## src/rtl/pipe_hazard_ctrl_if.sv

```systemverilog
// Decode/redirect/stall request bundle and pipeline-control response for pipe_hazard_ctrl.
// The master drives decode and memory status. The slave (the controller) returns the enables and counters.
interface pipe_hazard_ctrl_if #(
    parameter int REG_W = 3,
    parameter int S     = 3,
    parameter int CNT_W = 16
);
    logic             id_valid;
    logic [REG_W-1:0] id_rs;
    logic [REG_W-1:0] id_rt;
    logic             id_rd_rs;
    logic             id_rd_rt;
    logic             id_wr;
    logic [REG_W-1:0] id_dest;
    logic             id_load;
    logic             redirect;
    logic             imem_stall;
    logic             dmem_stall;

    logic             pc_we;
    logic             ifid_we;
    logic             ifid_flush;
    logic             idex_bubble;
    logic             pipe_en;
    logic             raw_stall;
    logic [S-1:0]     slot_valid;
    logic             retire;
    logic [CNT_W-1:0] cnt_stall;
    logic [CNT_W-1:0] cnt_flush;
    logic [CNT_W-1:0] cnt_retire;

    modport master (
        output id_valid, id_rs, id_rt, id_rd_rs, id_rd_rt, id_wr, id_dest, id_load,
               redirect, imem_stall, dmem_stall,
        input  pc_we, ifid_we, ifid_flush, idex_bubble, pipe_en, raw_stall,
               slot_valid, retire, cnt_stall, cnt_flush, cnt_retire
    );

    modport slave (
        input  id_valid, id_rs, id_rt, id_rd_rs, id_rd_rt, id_wr, id_dest, id_load,
               redirect, imem_stall, dmem_stall,
        output pc_we, ifid_we, ifid_flush, idex_bubble, pipe_en, raw_stall,
               slot_valid, retire, cnt_stall, cnt_flush, cnt_retire
    );
endinterface

```

## src/rtl/pipe_hazard_ctrl.sv

```systemverilog
// Pipeline hazard/stall/flush controller: scoreboard of in-flight writers past decode,
// forwarding-aware RAW detection, redirect flush at slot BR_STAGE, and saturating perf counters.
module pipe_hazard_ctrl #(
    parameter int NUM_STAGES = 5,
    parameter int REG_W      = 3,
    parameter int BR_STAGE   = 1,
    parameter int FWD_EN     = 1,
    parameter int CNT_W      = 16
) (
    input logic               clk,
    input logic               rst_n,
    pipe_hazard_ctrl_if.slave bus
);
    localparam int S = NUM_STAGES - 2;

    typedef struct packed {
        logic             v;
        logic             wr;
        logic [REG_W-1:0] dest;
        logic             load;
    } slot_t;

    slot_t [S-1:0]    slot_q, slot_d;
    logic [CNT_W-1:0] cnt_stall_q, cnt_stall_d;
    logic [CNT_W-1:0] cnt_flush_q, cnt_flush_d;
    logic [CNT_W-1:0] cnt_retire_q, cnt_retire_d;

    logic         adv;
    logic         raw_stall;
    logic         issue;
    logic         retire;
    logic [S-1:0] hit;

    function automatic logic [CNT_W-1:0] sat_inc(input logic [CNT_W-1:0] c, input logic en);
        return (en && (c != '1)) ? c + 1'b1 : c;
    endfunction

    // Slot S-1 is being written back this cycle and the regfile bypasses it, so it never
    // joins the window. With forwarding only a load still in EX cannot be forwarded.
    for (genvar k = 0; k < S; k++) begin : g_slot
        localparam bit IN_WIN = (FWD_EN != 0) ? (k == 0) : (k <= S - 2);
        logic src_match;

        assign src_match = (bus.id_rd_rs && (slot_q[k].dest == bus.id_rs)) ||
                           (bus.id_rd_rt && (slot_q[k].dest == bus.id_rt));
        assign hit[k] = IN_WIN && slot_q[k].v && slot_q[k].wr &&
                        (slot_q[k].load || (FWD_EN == 0)) && src_match;
        assign bus.slot_valid[k] = slot_q[k].v;
    end

    assign adv       = ~bus.dmem_stall;
    assign raw_stall = bus.id_valid & ~bus.redirect & (|hit);
    assign issue     = bus.id_valid & ~raw_stall & ~bus.redirect;
    assign retire    = adv & slot_q[S-1].v;

    assign bus.pipe_en     = adv;
    assign bus.raw_stall   = raw_stall;
    assign bus.retire      = retire;
    assign bus.idex_bubble = adv & ~issue;
    assign bus.pc_we       = adv & (bus.redirect | (~raw_stall & ~bus.imem_stall));
    assign bus.ifid_we     = adv & (bus.redirect | ~raw_stall);
    assign bus.ifid_flush  = adv & (bus.redirect | (bus.imem_stall & ~raw_stall));
    assign bus.cnt_stall   = cnt_stall_q;
    assign bus.cnt_flush   = cnt_flush_q;
    assign bus.cnt_retire  = cnt_retire_q;

    // A redirect kills everything younger than the resolver; the resolver itself shifts on
    // into BR_STAGE+1 like any other instruction.
    always_comb begin
        slot_d = slot_q;
        if (adv) begin
            for (int k = S - 1; k >= 1; k--) slot_d[k] = slot_q[k-1];
            slot_d[0] = '{v: issue, wr: bus.id_wr, dest: bus.id_dest, load: bus.id_load};
            if (bus.redirect) begin
                for (int k = 0; k <= BR_STAGE; k++) slot_d[k].v = 1'b0;
            end
        end
    end

    always_comb begin
        cnt_stall_d  = sat_inc(cnt_stall_q, raw_stall | bus.imem_stall | bus.dmem_stall);
        cnt_flush_d  = sat_inc(cnt_flush_q, adv & bus.redirect);
        cnt_retire_d = sat_inc(cnt_retire_q, retire);
    end

    always_ff @(posedge clk or negedge rst_n) begin
        if (!rst_n) begin
            slot_q       <= '0;
            cnt_stall_q  <= '0;
            cnt_flush_q  <= '0;
            cnt_retire_q <= '0;
        end else begin
            slot_q       <= slot_d;
            cnt_stall_q  <= cnt_stall_d;
            cnt_flush_q  <= cnt_flush_d;
            cnt_retire_q <= cnt_retire_d;
        end
    end
endmodule

```

## src/flat_wrapper.sv

```systemverilog
// flat-port wrapper written by rule: the top's interface ports become plain ports
module pipe_hazard_ctrl_flat 
#(
    parameter int NUM_STAGES = 5,
    parameter int REG_W      = 3,
    parameter int BR_STAGE   = 1,
    parameter int FWD_EN     = 1,
    parameter int CNT_W      = 16
)
  (clk, rst_n, bus_id_valid, bus_id_rs, bus_id_rt, bus_id_rd_rs, bus_id_rd_rt, bus_id_wr, bus_id_dest, bus_id_load, bus_redirect, bus_imem_stall, bus_dmem_stall, bus_pc_we, bus_ifid_we, bus_ifid_flush, bus_idex_bubble, bus_pipe_en, bus_raw_stall, bus_slot_valid, bus_retire, bus_cnt_stall, bus_cnt_flush, bus_cnt_retire);
  pipe_hazard_ctrl_if #(.REG_W(REG_W), .S(3), .CNT_W(CNT_W)) bus_i ();
  input logic clk;
  input logic rst_n;
  input wire logic [$bits(bus_i.id_valid)-1:0] bus_id_valid;
  input wire logic [$bits(bus_i.id_rs)-1:0] bus_id_rs;
  input wire logic [$bits(bus_i.id_rt)-1:0] bus_id_rt;
  input wire logic [$bits(bus_i.id_rd_rs)-1:0] bus_id_rd_rs;
  input wire logic [$bits(bus_i.id_rd_rt)-1:0] bus_id_rd_rt;
  input wire logic [$bits(bus_i.id_wr)-1:0] bus_id_wr;
  input wire logic [$bits(bus_i.id_dest)-1:0] bus_id_dest;
  input wire logic [$bits(bus_i.id_load)-1:0] bus_id_load;
  input wire logic [$bits(bus_i.redirect)-1:0] bus_redirect;
  input wire logic [$bits(bus_i.imem_stall)-1:0] bus_imem_stall;
  input wire logic [$bits(bus_i.dmem_stall)-1:0] bus_dmem_stall;
  output wire logic [$bits(bus_i.pc_we)-1:0] bus_pc_we;
  output wire logic [$bits(bus_i.ifid_we)-1:0] bus_ifid_we;
  output wire logic [$bits(bus_i.ifid_flush)-1:0] bus_ifid_flush;
  output wire logic [$bits(bus_i.idex_bubble)-1:0] bus_idex_bubble;
  output wire logic [$bits(bus_i.pipe_en)-1:0] bus_pipe_en;
  output wire logic [$bits(bus_i.raw_stall)-1:0] bus_raw_stall;
  output wire logic [$bits(bus_i.slot_valid)-1:0] bus_slot_valid;
  output wire logic [$bits(bus_i.retire)-1:0] bus_retire;
  output wire logic [$bits(bus_i.cnt_stall)-1:0] bus_cnt_stall;
  output wire logic [$bits(bus_i.cnt_flush)-1:0] bus_cnt_flush;
  output wire logic [$bits(bus_i.cnt_retire)-1:0] bus_cnt_retire;
  assign bus_i.id_valid = bus_id_valid;
  assign bus_i.id_rs = bus_id_rs;
  assign bus_i.id_rt = bus_id_rt;
  assign bus_i.id_rd_rs = bus_id_rd_rs;
  assign bus_i.id_rd_rt = bus_id_rd_rt;
  assign bus_i.id_wr = bus_id_wr;
  assign bus_i.id_dest = bus_id_dest;
  assign bus_i.id_load = bus_id_load;
  assign bus_i.redirect = bus_redirect;
  assign bus_i.imem_stall = bus_imem_stall;
  assign bus_i.dmem_stall = bus_dmem_stall;
  assign bus_pc_we = bus_i.pc_we;
  assign bus_ifid_we = bus_i.ifid_we;
  assign bus_ifid_flush = bus_i.ifid_flush;
  assign bus_idex_bubble = bus_i.idex_bubble;
  assign bus_pipe_en = bus_i.pipe_en;
  assign bus_raw_stall = bus_i.raw_stall;
  assign bus_slot_valid = bus_i.slot_valid;
  assign bus_retire = bus_i.retire;
  assign bus_cnt_stall = bus_i.cnt_stall;
  assign bus_cnt_flush = bus_i.cnt_flush;
  assign bus_cnt_retire = bus_i.cnt_retire;
  pipe_hazard_ctrl #(.NUM_STAGES(NUM_STAGES), .REG_W(REG_W), .BR_STAGE(BR_STAGE), .FWD_EN(FWD_EN), .CNT_W(CNT_W)) u_core (.clk(clk), .rst_n(rst_n), .bus(bus_i));
endmodule
```

## config.mk

```make
export PLATFORM = asap7
export DESIGN_NAME = pipe_hazard_ctrl_flat
export DESIGN_NICKNAME = d
export VERILOG_FILES = /design/src/rtl/pipe_hazard_ctrl_if.sv /design/src/rtl/pipe_hazard_ctrl.sv /design/src/flat_wrapper.sv
export SDC_FILE = /design/constraint.sdc
export NUM_CORES = 1
export LEC_CHECK = 0
export BUFFER_PORTS_ARGS = -buffer_cell BUFx2_ASAP7_75t_R
export CAP_MARGIN = 5
export CORE_UTILIZATION = 49
export CORNER = BC
export DETAILED_ROUTE_END_ITERATION = 6
export PLACE_DENSITY = 0.77
export SLEW_MARGIN = 20
export SYNTH_ARGS = -nofsm -noshare
export SYNTH_HDL_FRONTEND = slang
export SYNTH_SLANG_ARGS = --single-unit
```

## constraint.sdc

```tcl
# times in ps, capacitances in fF
create_clock -name clk -period 240 [get_ports clk]
set_input_delay 48 -clock clk [delete_from_list [all_inputs] [get_ports clk]]
set_output_delay 48 -clock clk [all_outputs]
set_load 2 [all_outputs]
```

### After elaboration in Yosys (flattened, before gate mapping)

Index checks and enable logic that the tools add are counted.

* register bits: 56
* latch bits: 0
* bits in writable memories: 0
* bits in read-only memories: 0
* output and inout port bits: 58
* logic and storage cells: 50
* memories kept: 0

* $add $sub $neg: 3
* multiply operators: 0
* divide/modulo/power cells: 0
* $lt $le $gt $ge: 0
* equal/unequal tests: 5
* shifts and indexed selects: 0
* multiplexer cells: 2
* bitwise operators: 22
* reductions and logical operators: 9

Operator list (count)
* $add 16x1->16 const B: 3
* $ne 16x16->1 const B: 3
* $and 1x1->1: 12
* $logic_and 1x1->1: 8
* $eq 3x3->1: 2
* $not 1->1: 5
* $or 1x1->1: 5
* $mux 1: 2
* $logic_or 1x1->1: 1

### Depth between registers and ports, before layout

Gate-level depths: netlist of run 1.

* word-level depth: 10
* gate-level depth with buffers: 8
* mapped depth without buffers: 6

### Worst setup path after synthesis of run 1

No wires, ideal clock.

* path type: reg2reg
* start: register u_core.cnt_stall_q[1], in the netlist u_core.bus.cnt_stall[1]
* end: register u_core.cnt_stall_q[2], in the netlist u_core.bus.cnt_stall[2]
* setup time: 15.3 ps
* arrival: 220.6 ps
* required time: 224.7 ps
* setup slack: 4.1 ps
* cell stages (with the launch flop): 9
* path buffers: 2
* path through: DFFASRHQNx1 OR5x1 OR5x1 BUFx3 NOR2x1 AO21x2 BUFx6f OR3x2 XNOR2x1

* word-level cells in the longest chain between the ends: 2
* elaborated cells on any way between the ends: 3
* those cells by class: add/sub (1); eq/ne (1); reduce/logical (1)

RTL lines
* start, declared: line pipe_hazard_ctrl.sv:24 `logic [CNT_W-1:0] cnt_stall_q, cnt_stall_d;`
* start signal, assigned: line pipe_hazard_ctrl.sv:94 `cnt_stall_q <= cnt_stall_d;`
* parallel branches: the longest is 2 deep, another holds $add 16x1->16

Parallel ways; which one is timed is not known.
A chain may end at the register's enable or synchronous reset.

### Worst setup path after layout of run 1

* start: register u_core.slot_q[1] (netlist name)
* end: output bus_ifid_flush

* word-level cells in the longest chain between the ends: 9
* elaborated cells on any way between the ends: 11
* those cells by class: eq/ne (2); bitwise (5); reduce/logical (4)

RTL lines
* start, declared: line pipe_hazard_ctrl.sv:23 `slot_t [S-1:0] slot_q, slot_d;`
* start signal, assigned: line pipe_hazard_ctrl.sv:93 `slot_q <= slot_d;`
* $eq 3x3->1, on equally long branches: line pipe_hazard_ctrl.sv:44, pipe_hazard_ctrl.sv:45
* $logic_and 1x1->1, on equally long branches: line pipe_hazard_ctrl.sv:44, pipe_hazard_ctrl.sv:45
* $logic_or 1x1->1 *: line pipe_hazard_ctrl.sv:44 `assign src_match = (bus.id_rd_rs && (slot_q[k].dest == bus.id_rs)) ||`
* $logic_and 1x1->1 *: line pipe_hazard_ctrl.sv:47 `(slot_q[k].load || (FWD_EN == 0)) && src_match;`
* $and 1x1->1 *: line pipe_hazard_ctrl.sv:52 `assign raw_stall = bus.id_valid & ~bus.redirect & (|hit);`
* $not 1->1 *: line pipe_hazard_ctrl.sv:62 `assign bus.ifid_flush = adv & (bus.redirect | (bus.imem_stall & ~raw_stall));`
* $and 1x1->1 *: line pipe_hazard_ctrl.sv:62
* $or 1x1->1 *: line pipe_hazard_ctrl.sv:62
* $and 1x1->1 *: line pipe_hazard_ctrl.sv:62
* end, declared: line flat_wrapper.sv:27 `output wire logic [$bits(bus_i.ifid_flush)-1:0] bus_ifid_flush;`

Every way passes the cells marked *; elsewhere a longest branch is shown, timed or not.

==> results.yml, run 1 <==
timing:
  timing.slew.headroom_pct: 63.8
  fin_worst_skew_ps: 5.05
  rsz0062_at_grt: "true"
  final_period_minus_worst_setup_slack_ps: 272
  hold_viol: 0
  fin_crit_sh_pct: 113
  worst_slack_ps: -31.8
  maxSlewViolCount: 0
  setup_viol_count_final: 21
  timing_worst_slew_pin_value_ps: 116
  fmax_mhz: 3680
pwr:
  power.net_switching_mw: 0.418
  p_int_mw: 0.756
  p_clk_share_pct: 15.1
  p_per_area_mw_per_mm2: 20900
  combPwrFrac_pct: 43.4
  sequential_cell_fraction_of_total_power_pct: 41.5
  vdd.ir_drop.worst_mv: 5.81
  cellLeakagePower_nw: 31.0
  swShare_pct: 35.6
die:
  initial_util_pct: 49.7
  standard_cell_row_count: 34
  x_dimension_of_the_die_um: 11.3
  fp.dieH_um: 11.3
  floorplan.core_area_um2: 84.8
  design.die.area_um2: 127
  pin_count: 77
worst_setup_path:
  cp_max_fo: 3
  cp_slowest_cell: "DFFASRHQNx1_ASAP7_75t_R"
  timing.critical_path.slowest_cell_delay_ps: 54
  kind_of_end_point_of_the_critical_path: "output port"
  critical_path_required_ps: 192
  crit_top_cell: "BUFx3_ASAP7_75t_R"
  criticalPathCategory: "flop to output port"
  cp.arrival_ps: 224
  kind_of_cell_with_the_highest_combined_delay_on_the_critical_path: "flip-flops"
  worst_setup_path_start_kind: "flop"
  critical_path_cell_by_cell: "XOR2x2, AND4x1, BUFx3, OAI21x1, AND2x2, AO21x1, BUFx3"
  cp_num_buf_inv: 2
place:
  routability_driven_placement_congestion_ratio: 0.585
  io_buffers: 76
  placedInstanceArea_um2: 53.5
  post_dp_hpwl_um: 612
synth:
  synth.most_common_cell: "DFFASRHQNx1_ASAP7_75t_R"
  synth-async-reset-ratio_pct: 100
  postSynthRegisterBits: 56
  synth_common_cells: "56 x DFFASRHQNx1_ASAP7_75t_R, 54 x INVx1_ASAP7_75t_R, 19 x XNOR2x2_ASAP7_75t_R"
  syn-instance-count: 271
  synth.top_cell.area_share_pct: 50.4
  netlist_top_cells_area: "DFFASRHQNx1_ASAP7_75t_R 50%, XNOR2x2_ASAP7_75t_R 7.2%, INVx1_ASAP7_75t_R 5.6%"
  synth.yosys.warnings: 1
  post_synth_num_cell_types: 34
  syn-cell-area_um2: 42.2
  synth.largest_area_cell: "DFFASRHQNx1_ASAP7_75t_R"
  synthFlopType: "DFFASRHQNx1_ASAP7_75t_R"
  synth.yosys.seq_area_share_pct: 50.4
  synth_area_per_cell_um2: 0.156
outcome:
  violations: "setup timing"
  status: "finished, violations left"
cts:
  cts_inserted_buffers: 5
  cts_root_buf: "BUFx2_ASAP7_75t_R"
  cts.path.max_buffers: 2
  tritoncts: "built"
  tritoncts_num_sinks: 56
  cts.clk_slew.worst_paths_ps: 35
  worst_skew_pair.late_latency_ps: 44
  cts.htree.levels: 2
  postCtsHoldBufs: 0
drt:
  routed_via_density: 5.95
  drt_first_iter_violations: 76
  detailedRoute.firstPassIterationCount: 3
  wl_m2_um: 267
  remaining_antenna_violation_count_after_routing: 0
  post_route_drc_violation_count: 0
  route.vias.total: 3039
  totalWireLength_um: 782
  wl_m4_um: 93
  m3_length_um: 381
  wl_per_cell_um: 1.53
layout:
  area_growth_syn_to_layout_pct: 33.5
  finish.utilization_pct: 66.4
  antenna_cells: 0
  final_net_count: 461
  drive_gt1_share_pct: 41.5
  finalInstanceArea_um2: 56.3
  num-fill-cells: 459
min_path:
  min-delay-path-class: "input pin to async pin"
global_route:
  grt_pass1_vias: 2907
  global_route.overflow_total: 0
  pin_count_of_the_biggest_net_entering_global_routing: 33
  grt_use_total_pct: 7.69
  global_route_wire_length_before_repair_um: 1270
flow_run:
  max_cap_viols: 0
## state kept, by name, indices dropped and copies added, names as in the netlist
| register | count |
|---|---|
| u_core.bus.cnt_flush | 16 |
| u_core.bus.cnt_retire | 16 |
| u_core.bus.cnt_stall | 16 |
| u_core.slot_q | 5 |
| u_core.bus.slot_valid | 3 |
## placed cells by master (no fill, tap or decap), types with 3 or more instances in the layout
master	synthesis	routed
OA21x2_ASAP7_75t_R	3	3
BUFx3_ASAP7_75t_R	2	37
XOR2x2_ASAP7_75t_R	6	6
OR5x1_ASAP7_75t_R	8	8
OAI21x1_ASAP7_75t_R	16	16
XNOR2x1_ASAP7_75t_R	11	11
TIEHIx1_ASAP7_75t_R	1	56
BUFx6f_ASAP7_75t_R	1	7
OR3x2_ASAP7_75t_R	3	3
AND2x2_ASAP7_75t_R	12	12
BUFx2_ASAP7_75t_R	4	76
OR4x1_ASAP7_75t_R	10	10
NOR2x1_ASAP7_75t_R	11	11
NAND2x1_ASAP7_75t_R	10	10
DFFASRHQNx1_ASAP7_75t_R	56	56
AND4x1_ASAP7_75t_R	3	3
OR3x1_ASAP7_75t_R	13	13
INVx1_ASAP7_75t_R	54	53
OR4x2_ASAP7_75t_R	6	6
AO21x1_ASAP7_75t_R	6	6
XNOR2x2_ASAP7_75t_R	19	19
## power by group through the flow
stage,clock [mW],sequential (mW),combinational (mW)
3_3_place_gp,0,0.495,0.497
6_report,0.178,0.487,0.509
2_1_floorplan,0,0.509,0.307
4_1_cts,0.180,0.487,0.511
3_5_place_dp,0,0.497,0.504
5_1_grt,0.188,0.494,0.534
## cell families after synthesis
logic type,after synthesis,share of synthesized area (%)
buf+inv,62,7.19
compound gates,32,8.51
other cells,1,0.104
flops,56,50.4
xor+xnor,36,14.1
simple gates,84,19.8
## per-stage QoR
stage / worst slack, ps / total power [mW] / hold slack, ps / TNS, ps / std cells
2_1_floorplan: 4.11 / 0.815 / 31.1 / 0 / 326
6_report: -31.8 / 1.17 / 11.2 / -343 / 511
4_1_cts: -34.8 / 1.18 / 11.4 / -318 / 501
5_1_grt: -40.9 / 1.22 / 9.04 / -497 / 511
3_5_place_dp: 2.55 / 1.00 / 38.2 / 0 / 485
3_3_place_gp: 3.66 / 0.992 / 37.9 / 0 / 485
## timing repair
action	4_1_cts	5_1_grt
setup buffers	8	10
endpoints found under the setup margin	5	24
resized for setup	10	5
cloned	0	1
pin swaps	14	17
## routing by layer
layer / track usage, % / part of all wire (%) / vias up
M6: 0 / 0 / 0
M2: 16.2 / 34 / 1645
M3: 15.4 / 49 / 209
M4: 3.55 / 12 / 45
M7: 0 / 0 / -
M1: - / - / 1140
M5: 2.71 / 5.0 / 0
## worst reg2reg max path, stage by stage (launching register included)
cell,delay [ps]
DFFASRHQNx1_ASAP7_75t_R,54
XOR2x2_ASAP7_75t_R,28
AND4x1_ASAP7_75t_R,26
BUFx3_ASAP7_75t_R,15
OAI21x1_ASAP7_75t_R,9
BUFx6f_ASAP7_75t_R,16
BUFx6f_ASAP7_75t_R,12
BUFx6f_ASAP7_75t_R,11
AO21x2_ASAP7_75t_R,24
OR5x1_ASAP7_75t_R,37
XNOR2x2_ASAP7_75t_R,22
## layout make-up
cell class	count	area, µm²	area share, %
inverters	55	2.45	4.35
tie cells	56	2.45	4.35
clock buffers	7	0.714	1.27
multi-input cells	153	17.9	31.9
well taps	68	1.98	3.52
flip-flops and latches	56	21.2	37.7
repair buffers	115	9.43	16.8
clock inverters	1	0.0729	0.130
## final timing paths
check | to | cells past startpoint | startpoint | slack (ps)
max in group asynchronous | u_core.bus.cnt_stall[8] | 2 | rst_n | 159
min in group clk | u_core.slot_q[3] | 3 | bus_id_dest[2] | 12
worst max-delay path | bus_ifid_flush | 7 | u_core.slot_q[1] | -32
worst min register to register | u_core.bus.slot_valid[1] | 1 | u_core.bus.slot_valid[1] | 39
worst max register to register | u_core.bus.cnt_stall[8] | 10 | u_core.slot_q[1] | -26
worst min-delay path | u_core.slot_q[1] | 1 | rst_n | 11
Power figures use the tool's default switching activity.
==> run 2: changes to the inputs <==
--- a/config.mk
+++ b/config.mk
@@ -5,11 +5,12 @@
 export SDC_FILE = /design/constraint.sdc
 export NUM_CORES = 1
 export LEC_CHECK = 0
-export BUFFER_PORTS_ARGS = -buffer_cell BUFx2_ASAP7_75t_R
+export BUFFER_PORTS_ARGS = -buffer_cell BUFx4_ASAP7_75t_R
 export CAP_MARGIN = 5
 export CORE_UTILIZATION = 49
 export CORNER = BC
 export DETAILED_ROUTE_END_ITERATION = 6
+export GPL_TIMING_DRIVEN = 0
 export PLACE_DENSITY = 0.77
 export SLEW_MARGIN = 20
 export SYNTH_ARGS = -nofsm -noshare
==> results.yml, run 2 (synthesis results as in run 1) <==
cts:
  worst_skew_pair.late_latency_ps: 44
  tritoncts: "built"
  cts_root_buf: "BUFx2_ASAP7_75t_R"
  cts.path.max_buffers: 2
  tritoncts_num_sinks: 56
  cts.htree.levels: 2
  cts_inserted_buffers: 5
  postCtsHoldBufs: 0
  cts.clk_slew.worst_paths_ps: 35
drt:
  routed_via_density: 5.84
  wl_per_cell_um: 1.54
  post_route_drc_violation_count: 0
  dr.max_layer_used: "M5"
  totalWireLength_um: 767
  wl_m2_um: 277
  remaining_antenna_violation_count_after_routing: 0
  drt_first_iter_violations: 143
  wl_m4_um: 78
  m3_length_um: 376
  detailedRoute.firstPassIterationCount: 3
  route.vias.total: 2903
pwr:
  sequential_cell_fraction_of_total_power_pct: 41.9
  p_int_mw: 0.783
  power.net_switching_mw: 0.416
  p_clk_share_pct: 13.8
  vdd.ir_drop.worst_mv: 6.60
  swShare_pct: 34.7
  combPwrFrac_pct: 44.3
  p_per_area_mw_per_mm2: 21100
  cellLeakagePower_nw: 31.7
place:
  routability_driven_placement_congestion_ratio: 0.559
  io_buffers: 75
  post_dp_hpwl_um: 577
outcome:
  status: "finished, violations left"
  violations: "setup timing"
global_route:
  grt_pass1_vias: 2875
  pin_count_of_the_biggest_net_entering_global_routing: 57
  grt_use_total_pct: 7.66
  global_route_wire_length_before_repair_um: 1260
  global_route.overflow_total: 0
timing:
  fin_crit_sh_pct: 115
  fmax_mhz: 3630
  final_period_minus_worst_setup_slack_ps: 276
  hold_slack_final_ps: 10.8
  rsz0062_at_grt: "true"
  setup_viol_count_final: 5
  worst_slack_ps: -35.8
  hold_viol: 0
  fin_worst_skew_ps: 5.36
  maxSlewViolCount: 0
  timing.slew.headroom_pct: 64.4
  timing_worst_slew_pin_value_ps: 114
layout:
  layout_common_cells: "70 x BUFx4_ASAP7_75t_R, 56 x DFFASRHQNx1_ASAP7_75t_R, 56 x TIEHIx1_ASAP7_75t_R"
  drive_gt1_share_pct: 39.6
  antenna_cells: 0
  finish.utilization_pct: 67.1
  mostFrequentLayoutCell: "BUFx4_ASAP7_75t_R"
  area_growth_syn_to_layout_pct: 34.9
  final_net_count: 447
die:
  x_dimension_of_the_die_um: 11.3
  floorplan.core_area_um2: 84.8
  pin_count: 77
  standard_cell_row_count: 34
  design.die.area_um2: 127
  initial_util_pct: 49.7
  fp.dieH_um: 11.3
worst_setup_path:
  worstSetupStartpoint: "u_core.slot_q[2]"
  critical_path_required_ps: 192
  timing.reg2reg.worst_path_depth: 8
  kind_of_end_point_of_the_critical_path: "output port"
  cp_max_fo: 3
  worstSetupEndpoint: "bus_idex_bubble"
  timing.rr.start: "u_core.slot_q[2]"
  criticalPathCategory: "flop to output port"
  r2r_slack_ps: 3
  rr_endpoint: "u_core.bus.cnt_stall[14]"
  worst_setup_path_start_kind: "flop"
  cp.arrival_ps: 228
flow_run:
  max_cap_viols: 0
min_path:
  min-delay-path-class: "input pin to async pin"
run 2: final cells by class:
type	count	area, µm²
fillers	462	27.9
flip-flops and latches	56	21.2
multi-input cells	152	17.8
repair buffers	95	9.59
tie cells	56	2.45
inverters	55	2.43
well taps	68	1.98
clock buffers	7	0.612
plain buffers	7	0.612
clock inverters	1	0.0875
run 2: worst min path at each step:
stage / startpoint / to / slack, ps / depth (start not counted)
after floorplan: rst_n / u_core.bus.cnt_flush[0] / 31 / 0
after global placement: u_core.bus.slot_valid[1] / u_core.bus.slot_valid[1] / 38 / 1
after detailed placement: u_core.bus.slot_valid[1] / u_core.bus.slot_valid[1] / 38 / 1
after CTS: bus_id_load / u_core.slot_q[0] / 17 / 3
after global routing: rst_n / u_core.slot_q[3] / 13 / 1
final: rst_n / u_core.slot_q[3] / 11 / 1
run 2: repair_timing:
action	CTS	global route
resized for setup	7	2
pin swaps	10	12
setup buffers	11	8
gates cloned	0	1
endpoints found under the setup margin	23	18
run 2: metrics by stage:
| stage | cells | setup TNS [ps] | setup slack [ps] | power [mW] | instance area (µm²) |
|---|---|---|---|---|---|
| after detailed placement | 469 | -70.7 | -10.7 | 1.01 | 54.2 |
| after global routing | 497 | -135 | -43.2 | 1.24 | 56.8 |
| after floorplan | 326 | 0 | 4.11 | 0.815 | 44.6 |
| after global placement | 469 | -52.6 | -8.50 | 1.00 | 54.2 |
| after CTS | 488 | -103 | -36.5 | 1.19 | 56.0 |
| final | 497 | -95.5 | -35.8 | 1.20 | 56.8 |
run 2: routing by layer:
metal	GRT usage [%]	up-vias
M5	2.48	0
M1	-	1111
M4	3.49	44
M2	16.7	1577
M3	15.1	171
M7	0	-
M6	0	0
run 2: worst max-delay path: stages (launching register included):
cell,delay (ps)
DFFASRHQNx1_ASAP7_75t_R,54
XOR2x2_ASAP7_75t_R,28
AND4x1_ASAP7_75t_R,28
NOR2x1_ASAP7_75t_R,11
OR4x1_ASAP7_75t_R,23
AND3x1_ASAP7_75t_R,15
NOR2x1_ASAP7_75t_R,10
BUFx4f_ASAP7_75t_R,14
run 2: power groups by stage:
stage / combinational, mW / clock [mW] / sequential [mW]
floorplan: 0.307 / 0 / 0.509
global placement: 0.484 / 0 / 0.519
detailed placement: 0.489 / 0 / 0.523
CTS: 0.523 / 0.169 / 0.503
global route: 0.557 / 0.178 / 0.508
finish: 0.531 / 0.165 / 0.502
==> run 3: changes to the inputs <==
--- a/config.mk
+++ b/config.mk
@@ -5,13 +5,14 @@
 export SDC_FILE = /design/constraint.sdc
 export NUM_CORES = 1
 export LEC_CHECK = 0
+export ABC_CLOCK_PERIOD_IN_PS = 293
 export BUFFER_PORTS_ARGS = -buffer_cell BUFx4_ASAP7_75t_R
 export CAP_MARGIN = 5
-export CORE_UTILIZATION = 49
+export CORE_UTILIZATION = 55
 export CORNER = BC
 export DETAILED_ROUTE_END_ITERATION = 6
 export GPL_TIMING_DRIVEN = 0
-export PLACE_DENSITY = 0.77
+export PLACE_DENSITY = 0.82
 export SLEW_MARGIN = 20
 export SYNTH_ARGS = -nofsm -noshare
 export SYNTH_HDL_FRONTEND = slang
==> constraint.sdc (replaced) <==
# times in ps, capacitances in fF
create_clock -name clk -period 293 [get_ports clk]
set_input_delay 58.6 -clock clk [delete_from_list [all_inputs] [get_ports clk]]
set_output_delay 58.6 -clock clk [all_outputs]
set_load 2 [all_outputs]
==> results.yml, run 3 (synthesis results as in run 1) <==
cts:
  tritoncts_num_sinks: 56
  tritoncts: "built"
  worst_skew_pair.late_latency_ps: 43
  cts.path.max_buffers: 2
  cts_root_buf: "BUFx2_ASAP7_75t_R"
  cts.clk_slew.worst_paths_ps: 34
  cts_inserted_buffers: 5
  cts.htree.levels: 2
drt:
  remaining_antenna_violation_count_after_routing: 0
  wl_per_cell_um: 1.51
  route.vias.total: 2839
  routed_via_density: 5.96
  drt_first_iter_violations: 61
  totalWireLength_um: 717
  detailedRoute.firstPassIterationCount: 3
  post_route_drc_violation_count: 0
min_path:
  min-delay-path-class: "input pin to flop"
  min_delay_path_depth: 3
layout:
  mostFrequentLayoutCell: "BUFx4_ASAP7_75t_R"
  num-fill-cells: 412
  layout_common_cells: "74 x BUFx4_ASAP7_75t_R, 56 x DFFASRHQNx1_ASAP7_75t_R, 56 x TIEHIx1_ASAP7_75t_R"
  final_net_count: 430
  antenna_cells: 0
  drive_gt1_share_pct: 36.9
  finalInstanceArea_um2: 55.0
  area_growth_syn_to_layout_pct: 30.6
  finish.utilization_pct: 73.3
worst_setup_path:
  criticalPathCategory: "flop to output port"
  cp_slowest_cell: "DFFASRHQNx1_ASAP7_75t_R"
  cp_max_fo: 5
  r2r_slack_ps: 35
  worst_setup_path_start_kind: "flop"
  cp.arrival_ps: 227
  kind_of_end_point_of_the_critical_path: "output port"
  critical_path_required_ps: 234
  timing.reg2reg.worst_path_depth: 8
  critical_path_cell_by_cell: "XOR2x2, AND4x1, OAI21x1, AND2x2, AO21x1, BUFx4"
  timing.critical_path.slowest_cell_delay_ps: 55
die:
  standard_cell_row_count: 32
  floorplan.core_area_um2: 75.1
  pin_count: 77
  fp.dieH_um: 10.8
  x_dimension_of_the_die_um: 10.8
  initial_util_pct: 56.1
  design.die.area_um2: 116
timing:
  fin_crit_sh_pct: 97.4
  hold_viol: 0
  timing_worst_slew_pin_value_ps: 101
  timing.slew.headroom_pct: 68.3
  hold_slack_final_ps: 28.4
  fmax_mhz: 3500
  maxSlewViolCount: 0
  setup_viol_count_final: 0
  worst_slack_ps: 7.52
  final_period_minus_worst_setup_slack_ps: 285
  fin_worst_skew_ps: 4.44
  rsz0062_at_grt: "true"
global_route:
  grt_pass1_vias: 2835
  pin_count_of_the_biggest_net_entering_global_routing: 57
  global_route.overflow_total: 0
  global_route_wire_length_before_repair_um: 1220
  grt_use_total_pct: 8.19
pwr:
  power.total_mw: 0.951
  cellLeakagePower_nw: 29.8
  p_per_area_mw_per_mm2: 17300
  vdd.ir_drop.worst_mv: 4.75
place:
  placedInstanceArea_um2: 54.1
  post_dp_hpwl_um: 574
  pre_cts_slack_ps: 28.4
  io_buffers: 75
  routability_driven_placement_congestion_ratio: 0.554
flow_run:
  max_cap_viols: 0
outcome:
  status: "finished clean"
-- run 3: per-layer routing --
layer | track usage [%] | routed length (µm) | vias up
M7 | 0 | 0 | -
M2 | 17.7 | 253 | 1565
M1 | - | - | 1078
M4 | 3.55 | 69 | 48
M5 | 2.94 | 37 | 0
M6 | 0 | 0 | 0
M3 | 16.3 | 357 | 148
-- run 3: worst max-delay path: cells and delay by family, from the launching register on --
kind            cells  cell delay, ps
xor+xnor            1              29
compound gates      2              31
simple gates        2              49
buf+inv             1              19
flops               1              55
-- run 3: repair_timing --
action | in CTS | in global routing
endpoints found under the setup margin | 1 | 1
pin swaps | 0 | 6
resized for setup | 0 | 1
setup buffers | 2 | 1
hold buffers | 0 | 0
gates cloned | 0 | 0
-- run 3: worst paths after layout --
kind	startpoint	end
worst max-delay path	u_core.slot_q[2]	bus_ifid_flush
worst min-delay path	bus_id_dest[2]	u_core.slot_q[3]
worst max register to register	u_core.bus.cnt_stall[1]	u_core.bus.cnt_stall[2]
worst min register to register	u_core.bus.slot_valid[1]	u_core.bus.slot_valid[1]
max in group asynchronous	rst_n	u_core.slot_q[2]
min in group asynchronous	rst_n	u_core.bus.cnt_stall[6]
-- run 3: power by group --
| part | internal [mW] | leakage, nW | switching, mW |
|---|---|---|---|
| Sequential | 0.339 | 6.44 | 0.0801 |
| Combinational | 0.235 | 22.9 | 0.164 |
| Clock | 0.0474 | 0.457 | 0.0847 |
-- run 3: through the flow --
| step | cells | setup TNS (ps) |
|---|---|---|
| floorplan | 326 | 0 |
| global placement | 465 | 0 |
| detailed placement | 465 | 0 |
| CTS | 475 | 0 |
| global route | 476 | -0.813 |
| finish | 476 | 0 |
-- run 3: cell type report --
| type | instances | area, µm² | area share, % |
|---|---|---|---|
| clock buffers | 8 | 0.685 | 1.25 |
| plain buffers | 7 | 0.612 | 1.11 |
| tie cells | 56 | 2.45 | 4.45 |
| well taps | 64 | 1.87 | 3.39 |
| inverters | 55 | 2.42 | 4.40 |
| repair buffers | 78 | 7.93 | 14.4 |
| flip-flops and latches | 56 | 21.2 | 38.6 |
| multi-input cells | 152 | 17.8 | 32.4 |
